--- config.mk ---
export PLATFORM = ihp-sg13g2
export DESIGN_NAME = rv32i_fetch_queue
export DESIGN_NICKNAME = d
export VERILOG_FILES = /design/src/rtl/rv32i_fetch_pkg.sv /design/src/rtl/fetch_fifo.sv /design/src/rtl/rv32i_fetch_queue.sv
export SDC_FILE = /design/constraint.sdc
export NUM_CORES = 1
export LEC_CHECK = 0
export ABC_AREA = 0
export BUFFER_PORTS_ARGS = -buffer_cell sg13g2_buf_2
export CAP_MARGIN = 30
export CORE_MARGIN = 20
export CORE_UTILIZATION = 35
export CTS_CLUSTER_DIAMETER = 80
export DETAILED_ROUTE_END_ITERATION = 8
export PLACE_DENSITY_LB_ADDON = 0.2
export SLEW_MARGIN = 10
export SYNTH_ARGS = -nofsm -noshare
export SYNTH_HDL_FRONTEND = slang
export SYNTH_HIERARCHICAL = 1
export SYNTH_SLANG_ARGS = --single-unit
--- constraint.sdc ---
create_clock -name clk -period 4.1 [get_ports clk]
set_clock_uncertainty 0.1 [all_clocks]
set_input_delay 0.82 -clock clk [delete_from_list [all_inputs] [get_ports clk]]
set_output_delay 0.82 -clock clk [all_outputs]
set_load 0.1 [all_outputs]
--- src/rtl/rv32i_fetch_pkg.sv ---
// Shared constants and types for the RV32I fetch front end.
// Imported by fetch_fifo and rv32i_fetch_queue.
package rv32i_fetch_pkg;

  localparam int XLEN_DEFAULT = 32;
  localparam int INSTR_W      = 32;
  localparam int PC_STEP      = 4;

  typedef struct packed {
    logic [INSTR_W-1:0]      instr;
    logic [XLEN_DEFAULT-1:0] pc;
  } fetch_entry_t;

endpackage

--- src/rtl/fetch_fifo.sv ---
// Synchronous FIFO with flush and occupancy count.
// Used for the instruction queue and the request-PC order FIFO.
module fetch_fifo
  import rv32i_fetch_pkg::*;
#(
  parameter int WIDTH = 32,
  parameter int DEPTH = 4,
  localparam int AW   = $clog2(DEPTH),
  localparam int CW   = AW + 1
) (
  input  logic             clk_i,
  input  logic             rst_i,
  input  logic             flush_i,
  input  logic             push_i,
  input  logic [WIDTH-1:0] wdata_i,
  input  logic             pop_i,
  output logic [WIDTH-1:0] rdata_o,
  output logic [CW-1:0]    count_o
);

  logic [WIDTH-1:0] mem_q [DEPTH];
  logic [AW-1:0]    wptr_q, wptr_d;
  logic [AW-1:0]    rptr_q, rptr_d;
  logic [CW-1:0]    cnt_q, cnt_d;
  logic             push_ok, pop_ok;

  assign push_ok = push_i && (cnt_q != CW'(DEPTH));
  assign pop_ok  = pop_i && (cnt_q != '0);
  assign rdata_o = mem_q[rptr_q];
  assign count_o = cnt_q;

  // Pointer and count next state; flush discards everything.
  always_comb begin
    wptr_d = wptr_q;
    rptr_d = rptr_q;
    cnt_d  = cnt_q;
    if (flush_i) begin
      wptr_d = '0;
      rptr_d = '0;
      cnt_d  = '0;
    end else begin
      if (push_ok) wptr_d = wptr_q + AW'(1);
      if (pop_ok)  rptr_d = rptr_q + AW'(1);
      cnt_d = cnt_q + CW'(push_ok) - CW'(pop_ok);
    end
  end

  // Pointer and count registers.
  always_ff @(posedge clk_i) begin
    if (rst_i) begin
      wptr_q <= '0;
      rptr_q <= '0;
      cnt_q  <= '0;
    end else begin
      wptr_q <= wptr_d;
      rptr_q <= rptr_d;
      cnt_q  <= cnt_d;
    end
  end

  // Storage write; contents need no reset.
  always_ff @(posedge clk_i) begin
    if (push_ok && !flush_i) mem_q[wptr_q] <= wdata_i;
  end

endmodule

--- src/rtl/rv32i_fetch_queue.sv ---
// Latency-tolerant multi-outstanding instruction fetch front end.
// Optional macro FETCH_MISALIGN_CHK_EN: flag and halt on misaligned redirect.
module rv32i_fetch_queue
  import rv32i_fetch_pkg::*;
#(
  parameter int               XLEN     = XLEN_DEFAULT,
  parameter int               DEPTH    = 4,
  parameter logic [XLEN-1:0]  RESET_PC = '0
) (
  input  logic            clk,
  input  logic            rst,
  output logic            imem_req_valid,
  output logic [XLEN-1:0] imem_req_addr,
  input  logic            imem_req_ready,
  input  logic            imem_rsp_valid,
  input  logic [31:0]     imem_rsp_data,
  input  logic            redirect_valid,
  input  logic [XLEN-1:0] redirect_pc,
  output logic            instr_valid,
  input  logic            instr_ready,
  output logic [31:0]     instr,
  output logic [XLEN-1:0] instr_pc,
  output logic            misalign_err
);

  localparam int CW = $clog2(DEPTH) + 1;
  localparam int EW = INSTR_W + XLEN;

  logic [XLEN-1:0] pc_q, pc_d;
  logic [CW-1:0]   discard_q, discard_d;
  logic [CW-1:0]   occ, inflight;
  logic [CW:0]     used;
  logic            credit, halted, req_fire;
  logic            q_push, q_pop;
  logic [XLEN-1:0] rsp_pc, tgt;
  logic [EW-1:0]   q_rdata;

`ifdef FETCH_MISALIGN_CHK_EN
  logic halt_q, halt_d;
  logic misal;

  assign misal        = redirect_valid && (redirect_pc[1:0] != 2'b00);
  assign tgt          = redirect_pc;
  assign halted       = halt_q;
  assign misalign_err = halt_q;
  assign halt_d       = halt_q | misal;

  // Sticky misalignment flag, which also halts fetch until reset.
  always_ff @(posedge clk) begin
    if (rst) halt_q <= 1'b0;
    else     halt_q <= halt_d;
  end
`else
  assign tgt          = redirect_pc & ~XLEN'(3);
  assign halted       = 1'b0;
  assign misalign_err = 1'b0;
`endif

  // Outstanding requests plus queued words may never exceed the queue.
  assign used   = {1'b0, occ} + {1'b0, inflight};
  assign credit = used < (CW+1)'(DEPTH);

  assign imem_req_valid = !rst && !redirect_valid && credit && !halted;
  assign imem_req_addr  = pc_q;
  assign req_fire       = imem_req_valid && imem_req_ready;

  assign q_push = imem_rsp_valid && !redirect_valid && (discard_q == '0);
  assign q_pop  = instr_valid && instr_ready;

  assign instr_valid = occ != '0;
  assign instr       = q_rdata[EW-1:XLEN];
  assign instr_pc    = q_rdata[XLEN-1:0];

  // PC of every accepted request, popped as its response returns.
  fetch_fifo #(.WIDTH(XLEN), .DEPTH(DEPTH)) u_order (
    .clk_i   (clk),
    .rst_i   (rst),
    .flush_i (1'b0),
    .push_i  (req_fire),
    .wdata_i (pc_q),
    .pop_i   (imem_rsp_valid),
    .rdata_o (rsp_pc),
    .count_o (inflight)
  );

  // Instruction queue; a redirect flushes it after any pop completes.
  fetch_fifo #(.WIDTH(EW), .DEPTH(DEPTH)) u_queue (
    .clk_i   (clk),
    .rst_i   (rst),
    .flush_i (redirect_valid),
    .push_i  (q_push),
    .wdata_i ({imem_rsp_data, rsp_pc}),
    .pop_i   (q_pop),
    .rdata_o (q_rdata),
    .count_o (occ)
  );

  // Next PC and count of stale responses still to be dropped.
  always_comb begin
    pc_d      = pc_q;
    discard_d = discard_q;
    if (redirect_valid) begin
      pc_d      = tgt;
      discard_d = inflight - CW'(imem_rsp_valid);
    end else begin
      if (req_fire)
        pc_d = pc_q + XLEN'(PC_STEP);
      if (imem_rsp_valid && discard_q != '0)
        discard_d = discard_q - CW'(1);
    end
  end

  // PC and discard registers.
  always_ff @(posedge clk) begin
    if (rst) begin
      pc_q      <= RESET_PC;
      discard_q <= '0;
    end else begin
      pc_q      <= pc_d;
      discard_q <= discard_d;
    end
  end

endmodule

# After elaboration in Yosys (flattened, before gate mapping)
# Memory sizes are Yosys's and may differ from the RTL's. A register that Yosys moved wholly into a read port is not among the register bits.
# Index checks and enable logic that the tools add are counted.
# totals
memories,2
mem_bits_rw,384
output_inout_bits,99
elab_cells,59
register_bits,49
# op_classes
mux,12
n_eq_ne,2
n_addsub,12
n_lt_le_gt_ge,1
reduce_logical,21
# mem_list
name,words,width,rd,rd_clocked_by_memory_dff,wr,line_no,text
u_queue.mem_q,4,64,1,1,1,fetch_fifo.sv:21,logic [WIDTH-1:0] mem_q [DEPTH];
u_order.mem_q,4,32,1,1,1,fetch_fifo.sv:21,
# op_table
cell,n
$mux 32,2
$add 32x3->32 const B,1
$logic_and 1x1->1,12
$reduce_bool 3->1,3
$sub 3x1->3,3
$add 2x1->2 const B,4
$mux 2,4
$add 3x1->3,2
$mux 3,2
$ne 3x3->1 const B,2
$add 3x3->4,1
$lt 4x3->1 const B,1
$mux 1,4
$reduce_bool 2->1,2
$logic_not 3->1,1
$sub 3x1->3 const B,1
$logic_not 1->1,2
$reduce_or 2->1,1

# Longest topological paths before layout
# Gate-level depths: netlist of the first run.
# logic_depth
ltp_word,7
depth_mapped,13
ltp_nobuf,8

# Cells and area by module
# Netlist of the first run, hierarchy kept.
# by_module_without_submodules
mod,area_per_inst_um2,cells_each,instances
fetch_fifo (u_queue),21339.2,681,1
fetch_fifo (u_order),11278.3,372,1
rv32i_fetch_queue,4196.2,289,1

# Worst setup path after synthesis of the first run
# Ideal clock, no wire load.
# synth_path
path_type,input to output
start,input port redirect_valid
end,output port imem_req_valid
t_required_ps,3180
path_stages,5
path_buffers,2
arrival_ps,1706
setup_slack_ps,1474
path_cell_list,buf_4 nor4_2 o21ai_1 buf_1 inv_1
# synth_via
elab_chain_cells,3
# synth_rtl
element,line_no,text
start: declaration,rv32i_fetch_queue.sv:17,"input logic redirect_valid,"
$logic_not 1->1,rv32i_fetch_queue.sv:63,assign imem_req_valid = !rst && !redirect_valid && credit && !halted;
$logic_and 1x1->1 (2 in a row),rv32i_fetch_queue.sv:63,
end: declaration,rv32i_fetch_queue.sv:12,"output logic imem_req_valid,"
# No other way between the ends.

==> key figures, run 1 <==
Clock network
  • Root buffer cell: buf_16
  • CTS clock-pin slew for the worst setup and hold paths: 0.02 ns
  • CTS tree: built
  • Hold Buf Count CTS: 0
  • Num CTS Buffers: between 70 and 80
  • Skew-Pair Late Insertion Delay: around 0.33 ns
  • Setup Fix Bufs, Post-CTS: 0
  • Post-CTS resize count: 0
  • Clock Tree Buf Depth: 3
  • H-tree levels: 4
  • CTS sink count: 435

Timing
  • Worst-Margin Slew: approximately 0.9 ns
  • Highest Clock Rate: around 350 MHz
  • Total Neg Setup Slack: 0 ns
  • Setup WS post-layout: ~1.2 ns
  • Final setup vio count: 0
  • Final Hold Viols: 0
  • Pins Over Slew Limit: 0
  • Max-fanout violation count: 1
  • Relative max-transition margin: a little under two thirds
  • Final period util: about 70%
  • RSZ-0062 raised after global routing: no
  • Tmin final: between 2 and 3 ns

Layout
  • Share of post-route cells with drive strength above 1: between 10% and 20%
  • Multi-input gate area: ~0.014 mm^2
  • Register area: ~0.021 mm^2
  • Commonest non-fill, non-tap cells in the layout: 435 x dfrbpq_1, 435 x tiehi, 386 x mux2_1, 179 x buf_2, 126 x buf_1
  • Layout area overhead: 22.0%
  • Final Non-Filler Cells: ~2,100
  • Layout Nets: 2,146
  • Fillers: approximately 5,900
  • Antenna Cells: 0

Hold path
  • HP Start: u_order/mem_q[2][30]
  • Hold Path Sink: u_order/mem_q[2][30]
  • Hold path depth: 1
  • Worst hold path type: register to register

Die
  • Initial Util: approximately 35%
  • Die area: between 0.1 and 0.15 mm^2
  • Die W: about 360 um
  • Ports: 169
  • Die height: 364 um
  • Core area: ~0.10 mm^2
  • Core Rows: 85
  • TAP cells: 0

Critical path
  • Critical-path cell list: buf_2, buf_1, mux4_1, buf_2
  • Startpoint Class: register
  • FF-to-FF Start: u_queue/count_o[2]
  • Slowest stage delay, CP: around 0.40 ns
  • Critical-path top delay cell: dfrbpq_1
  • Most used cell along the critical path: buf_2
  • R2R cell count: 9
  • Required time of the worst setup path: approximately 3.2 ns
  • WP data arrival: just under 2 ns
  • CP Capture Type: output pin
  • R2R setup slack: between 1.5 and 2 ns
  • Crit-path max FO: 8
  • R2R Path End: u_order/mem_q[2][9]
  • Crit Path Category: register to output pin

Power and ir drop
  • Cell Pwr Density: approximately 270 mW/mm^2
  • Peak supply drop: 6.09 mV
  • Total power draw: around 12 mW
  • Leak: 4000 nW

Routing
  • Initial DRC count: 360
  • Remaining antenna violation count after routing: 0
  • Vias per cell: 5.81
  • WL final: a little under 70,000 um
  • Routed via count: 12,100
  • Drt wl/cell: 32.3 um
  • 1st-pass router iterations: 4
  • DRC: 0

Placed design
  • GP Congestion: ~0.50
  • Setup WS pre-CTS: 0.768 ns
  • Inst Count DP: 2,000
  • HPWL Detailed: between 50,000 and 60,000 um
  • Buffers on Ports: 163

Global route
  • First-pass GRT wire length: around 100,000 um
  • Gr usage total: under 10%
  • Largest net degree at the start of global routing: 17
  • Grt total ovfl: 0
  • Antenna violations before repair: 0
  • Vias in the first global route: around 14,000

Synthesis
  • Avg Cell Area, Syn: about 27 um^2
  • Post-Synthesis Cells: ~1,300
  • YS warnings: 5
  • Synth Register Bits: roughly 440
  • Synthesized cell area: around 0.037 mm^2
  • Register area share after synthesis: ~58%
  • Top FF cell, synth: dfrbpq_1
  • Netlist cell types: between 40 and 50

Outcome
  • Failing checks: fanout limit
  • Status: complete, but fails checks

Flow run
  • Max Cap Violations: 0
## synth_stat cells (all sizes together) (4+ instances only)
cell	n	share of area (%)
nor2	34	0.67
nand4	13	0.38
nand2	17	0.34
and3	8	0.28
o21ai	34	0.84
or2	8	0.20
buf	95	4.2
nor2b	12	0.30
xor2	4	0.16
or3	8	0.28
xnor2	17	0.67
a221oi	6	0.24
nand2b	5	0.15
dfrbpq	435	58
mux2	389	19
mux4	96	9.9
nand3	15	0.37
a21oi	36	0.90
a22oi	13	0.38
and2	12	0.30
and4	5	0.20
nor3	22	0.66
nor4	21	0.74
inv	25	0.37
## cell type report
cell class	count	share of cell area, %
clock inverter	4	0.0727
multi-input combinational	783	30.7
tie	448	7.24
clock buffer	84	8.39
inverter	25	0.307
sequential	435	47.4
timing repair buffer	309	5.84
## power breakdown
part	total, mW	switching [mW]	internal (mW)
clock network	4.31	1.37	2.94
logic	1.47	1.01	0.463
registers	6.27	0.106	6.17
## worst max-delay path by stage
stage / to / slack [ns] / depth (start not counted)
floorplan: imem_req_valid / 1.47 / 5
finish: instr_pc[25] / 1.23 / 4
detailed placement: u_queue/mem_q[2][8] / 0.77 / 9
global route: u_queue/mem_q[2][5] / 0.98 / 9
global placement: u_queue/mem_q[2][5] / 0.81 / 9
CTS: instr_pc[25] / 1.09 / 4
## sequential cells by signal, indices dropped and copies added, names as in the netlist, named ones only
| name | cells |
|---|---|
| u_order/count_o | 3 |
| u_queue/mem_q | 256 |
| u_order/mem_q | 128 |
| imem_req_addr | 30 |
| u_queue/rptr_q | 2 |
| u_order/wptr_q | 2 |
| u_queue/wptr_q | 2 |
| u_order/rptr_q | 2 |
| u_queue/count_o | 3 |
| discard_q | 3 |
## cells by family after synthesis
| logic type | share of synthesized area, % |
|---|---|
| xor+xnor | 0.828 |
| mux | 29.1 |
| other cells | 0.0789 |
| flops | 57.9 |
| simple gates | 5.05 |
| buf+inv | 4.57 |
| compound gates | 2.46 |
## through the flow
step,area (um^2),hold slack [ns],util [%]
after global routing,44900,0.220,43.1
final,44900,0.213,43.1
after floorplan,40000,0.199,-
after detailed placement,41100,0.210,39.5
after CTS,44900,0.217,43.1
after global placement,41100,0.208,39.5
## per-layer routing
layer	vias to the layer above	GRT usage [%]	part of all wire, %	wire [um]
Metal1	6468	-	-	-
Metal5	-	0	0	0
Metal4	0	0	0.59	397
Metal3	91	11.6	48	32200
Metal2	5564	15.5	52	34800
## critical path, delay by kind of cell, from the launching register on
family	cells	cell delay, ns
multiplexers	1	0.36
buffers and inverters	3	0.86
flip-flops	1	0.40
(Power assumes the default switching activity.)
==> inputs of run 2 (changes only) <==
--- a/config.mk
+++ b/config.mk
@@ -5,7 +5,7 @@
 export SDC_FILE = /design/constraint.sdc
 export NUM_CORES = 1
 export LEC_CHECK = 0
-export ABC_AREA = 0
+export ABC_AREA = 1
 export BUFFER_PORTS_ARGS = -buffer_cell sg13g2_buf_2
 export CAP_MARGIN = 30
 export CORE_MARGIN = 20
==> constraint.sdc (replaced) <==
create_clock -name clk -period 2.3 [get_ports clk]
set_clock_uncertainty 0.1 [all_clocks]
set_input_delay 0.46 -clock clk [delete_from_list [all_inputs] [get_ports clk]]
set_output_delay 0.46 -clock clk [all_outputs]
set_load 0.1 [all_outputs]
==> run 2 against run 1 <==
  * The flow now finishes without violations
  * Synthesized area is 3.9% higher
  * Clock-buffer cell count is 18 lower
  * Clock power is 48% higher
  * Via count is 38% higher
  * Core utilization is 1.2 points higher
  * Critical path type is now register to register
  * Critical endpoint is now imem_req_addr[29]
  * Largest cell class unchanged
  * Highest routed layer unchanged
==> key figures, run 2 <==
Clock network
  • Root buffer cell: buf_16
  • Hold Buf Count CTS: 0 (unchanged)
  • Num CTS Buffers: 64 (-14%)
  • CTS clock-pin slew for the worst setup and hold paths: 0.03 ns (about the same)
  • Skew-Pair Late Insertion Delay: 0.29 ns (-0.04 ns)
  • CTS sink count: 435 (unchanged)
  • CTS tree: built
  • H-tree levels: 3 (-1)
  • Clock Tree Buf Depth: 3 (unchanged)

Synthesis
  • Register area share after synthesis: 55.7% (-2.1 points)
  • Top cells by area, synth: dfrbpq_1 56%, nand2_1 12%, o21ai_1 9.6%
  • Top-area cell type share of the netlist area: 55.7% (-2.1 points)
  • Post-Synthesis Cells: 2,267 (+69%)
  • Netlist cell types: 30 (-27%)
  • Cell with the most instances after synthesis: nand2_1
  • Synth Register Bits: 435 (unchanged)
  • Post-synth top cells: 609 x nand2_1, 435 x dfrbpq_1, 404 x o21ai_1
  • Top FF cell, synth: dfrbpq_1
  • Area leader, netlist: dfrbpq_1
  • Synthesized cell area: 0.0382 mm^2 (+3.9%)
  • YS warnings: 5 (unchanged)
  • Avg Cell Area, Syn: 16.9 um^2 (-39%)

Critical path
  • Crit-path max FO: 6 (-2)
  • Required time of the worst setup path: 2.36 ns (-0.82 ns)
  • R2R setup slack: 0.13 ns (-1.64 ns)
  • Critical-path cell list: inv_1, nor3_2, nand4_1, nor3_2, nand4_1, nor3_2, nand4_1, nor3_2, nand4_1, buf_2, nor3_2, buf_8, inv_1, nor2_1, o21ai_1, a21oi_2
  • Crit Path Category: register to register
  • Most used cell along the critical path: nor3_2
  • CP Capture Type: register
  • Slowest stage delay, CP: 0.18 ns (-0.22 ns)
  • Critical-path top delay cell: dfrbpq_2
  • Startpoint Class: register
  • WP data arrival: 2.24 ns (+0.29 ns)

Die
  • Ports: 169 (unchanged)
  • Die height: 371 um (+1.7%)
  • Initial Util: 35.6% (+0.25 points)
  • Die area: 0.137 mm^2 (+3.4%)
  • Core Rows: 86 (+1.2%)
  • TAP cells: 0 (unchanged)
  • Die W: 371 um (+1.7%)
  • Core area: 0.107 mm^2 (+3.1%)

Routing
  • DRC: 0 (unchanged)
  • Vias per cell: 5.47 (-5.7%)
  • WL final: 74,900 um (+11%)
  • Drt wl/cell: 24.6 um (-24%)
  • Remaining antenna violation count after routing: 0 (unchanged)
  • Initial DRC count: 652 (+81%)
  • Routed via count: 16,700 (+38%)
  • 1st-pass router iterations: 5 (+1)

Timing
  • Final period util: roughly 95%
  • Worst-Margin Slew: 0.379 ns (-0.534 ns)
  • Final setup vio count: 0 (unchanged)
  • Pins Over Slew Limit: 0 (unchanged)
  • RSZ-0062 raised after global routing: yes
  • Highest Clock Rate: 460 MHz
  • Relative max-transition margin: 84.9% (+21 points)
  • Final Hold Viols: 0 (unchanged)
  • Tmin final: 2.17 ns
  • Max-fanout violation count: 0 (-1)
  • Setup WS post-layout: 0.125 ns (-1.10 ns)

Global route
  • Gr usage total: 7.01% (+0.33 points)
  • First-pass GRT wire length: 116,000 um (+14%)
  • Grt total ovfl: 0 (unchanged)
  • Vias in the first global route: 17,700 (+30%)
  • Largest net degree at the start of global routing: 9 (-8)
  • Antenna violations before repair: 0 (unchanged)

Placed design
  • Setup WS pre-CTS: 0.0309 ns (-0.737 ns)
  • Buffers on Ports: 163 (unchanged)
  • HPWL Detailed: 57,800 um (+14%)
  • GP Congestion: 0.512 (+1.5%)

Layout
  • Antenna Cells: 0 (unchanged)
  • Share of post-route cells with drive strength above 1: 11.8% (-2.2 points)
  • Layout area overhead: 24.5%
  • Largest reg by FF count: u_queue/mem_q
  • Max reg flops: 256 (unchanged)
  • Final Util: 44.3% (+1.2 points)
  • Commonest non-fill, non-tap cells in the layout: 592 x nand2_1, 435 x tiehi, 431 x dfrbpq_1, 404 x o21ai_1, 234 x a21oi_1
  • Layout Nets: 3,118 (+45%)
  • Commonest non-fill, non-tap cell in the layout: nand2_1

Hold path
  • Worst hold path type: register to register

Power and ir drop
  • Cell Pwr Density: 442 mW/mm^2 (+65%)
  • Peak supply drop: 15.8 mV (+160%)
  • Leak: 4010 nW (+0.23%)

Flow run
  • Max Cap Violations: 0 (unchanged)

Outcome
  • Status: completed
## run 2: where the power goes
group          switching, mW  total [mW]  internal, mW
clock                   2.22        6.36          4.14
sequential             0.190        11.1          10.9
combinational           2.08        3.56          1.48
## run 2: worst max-delay path: cells and delay by family (launching register included)
family                 cells  cell delay, ns
and+or+nand+nor           10            1.27
AOI/OAI and AO/OA          2            0.17
buffers and inverters      4            0.32
DFF                        1            0.18
## run 2: what timing repair did
action,in CTS,in global routing
endpoints found under the setup margin,1,25
pin swaps,0,4
resized for setup,1,7
setup buffers,0,5
hold endpoints to repair,0,0
## run 2: layer usage
metal | vias up | wire [um] | global-route usage (%)
Metal4 | 0 | 994 | 0.0307
Metal5 | - | 0 | 0
Metal2 | 7449 | 37100 | 15.4
Metal1 | 9064 | - | -
Metal3 | 174 | 36800 | 12.8
## run 2: final cells by class
class                   count  area (um^2)
clock inverters             1         7.26
multi-input cells        1515        13100
inverters                 149          849
tie cells                 443         3220
clock buffers              66         2970
repair buffers            440         6140
fillers                  6486        59800
flip-flops and latches    435        21300
## run 2: path summary, 6_finish.rpt
kind	from	endpoint	cells after the start
worst min-delay path	u_queue/mem_q[1][39]	u_queue/mem_q[1][39]	2
worst max-delay path	imem_req_addr[4]	imem_req_addr[29]	16
worst min register to register	u_queue/mem_q[1][39]	u_queue/mem_q[1][39]	2
worst max register to register	imem_req_addr[4]	imem_req_addr[29]	16
## run 2: logic make-up (layout without fill, tap and decap cells)
group | count (synthesis) | count (layout) | synth area share, %
AOI/OAI and AO/OA | 761 | 761 | 18.7
xor gates and xnor gates | 11 | 11 | 0.418
buffers and inverters | 313 | 656 | 10.1
DFF | 435 | 435 | 55.7
other | 4 | 443 | 0.0759
and+or+nand+nor | 743 | 743 | 15.0
## run 2: per-stage QoR
step | hold WS (ns) | std cells | TNS [ns] | cell area [um^2] | power (mW)
floorplan | 0.166 | 2706 | -29.45 | 41800 | 13.0
global placement | 0.177 | 2977 | 0 | 44500 | 14.8
detailed placement | 0.181 | 2977 | 0 | 44500 | 14.8
CTS | 0.189 | 3044 | 0 | 47500 | 21.2
global route | 0.197 | 3049 | -0.0595 | 47600 | 21.7
finish | 0.184 | 3049 | 0 | 47600 | 21.1
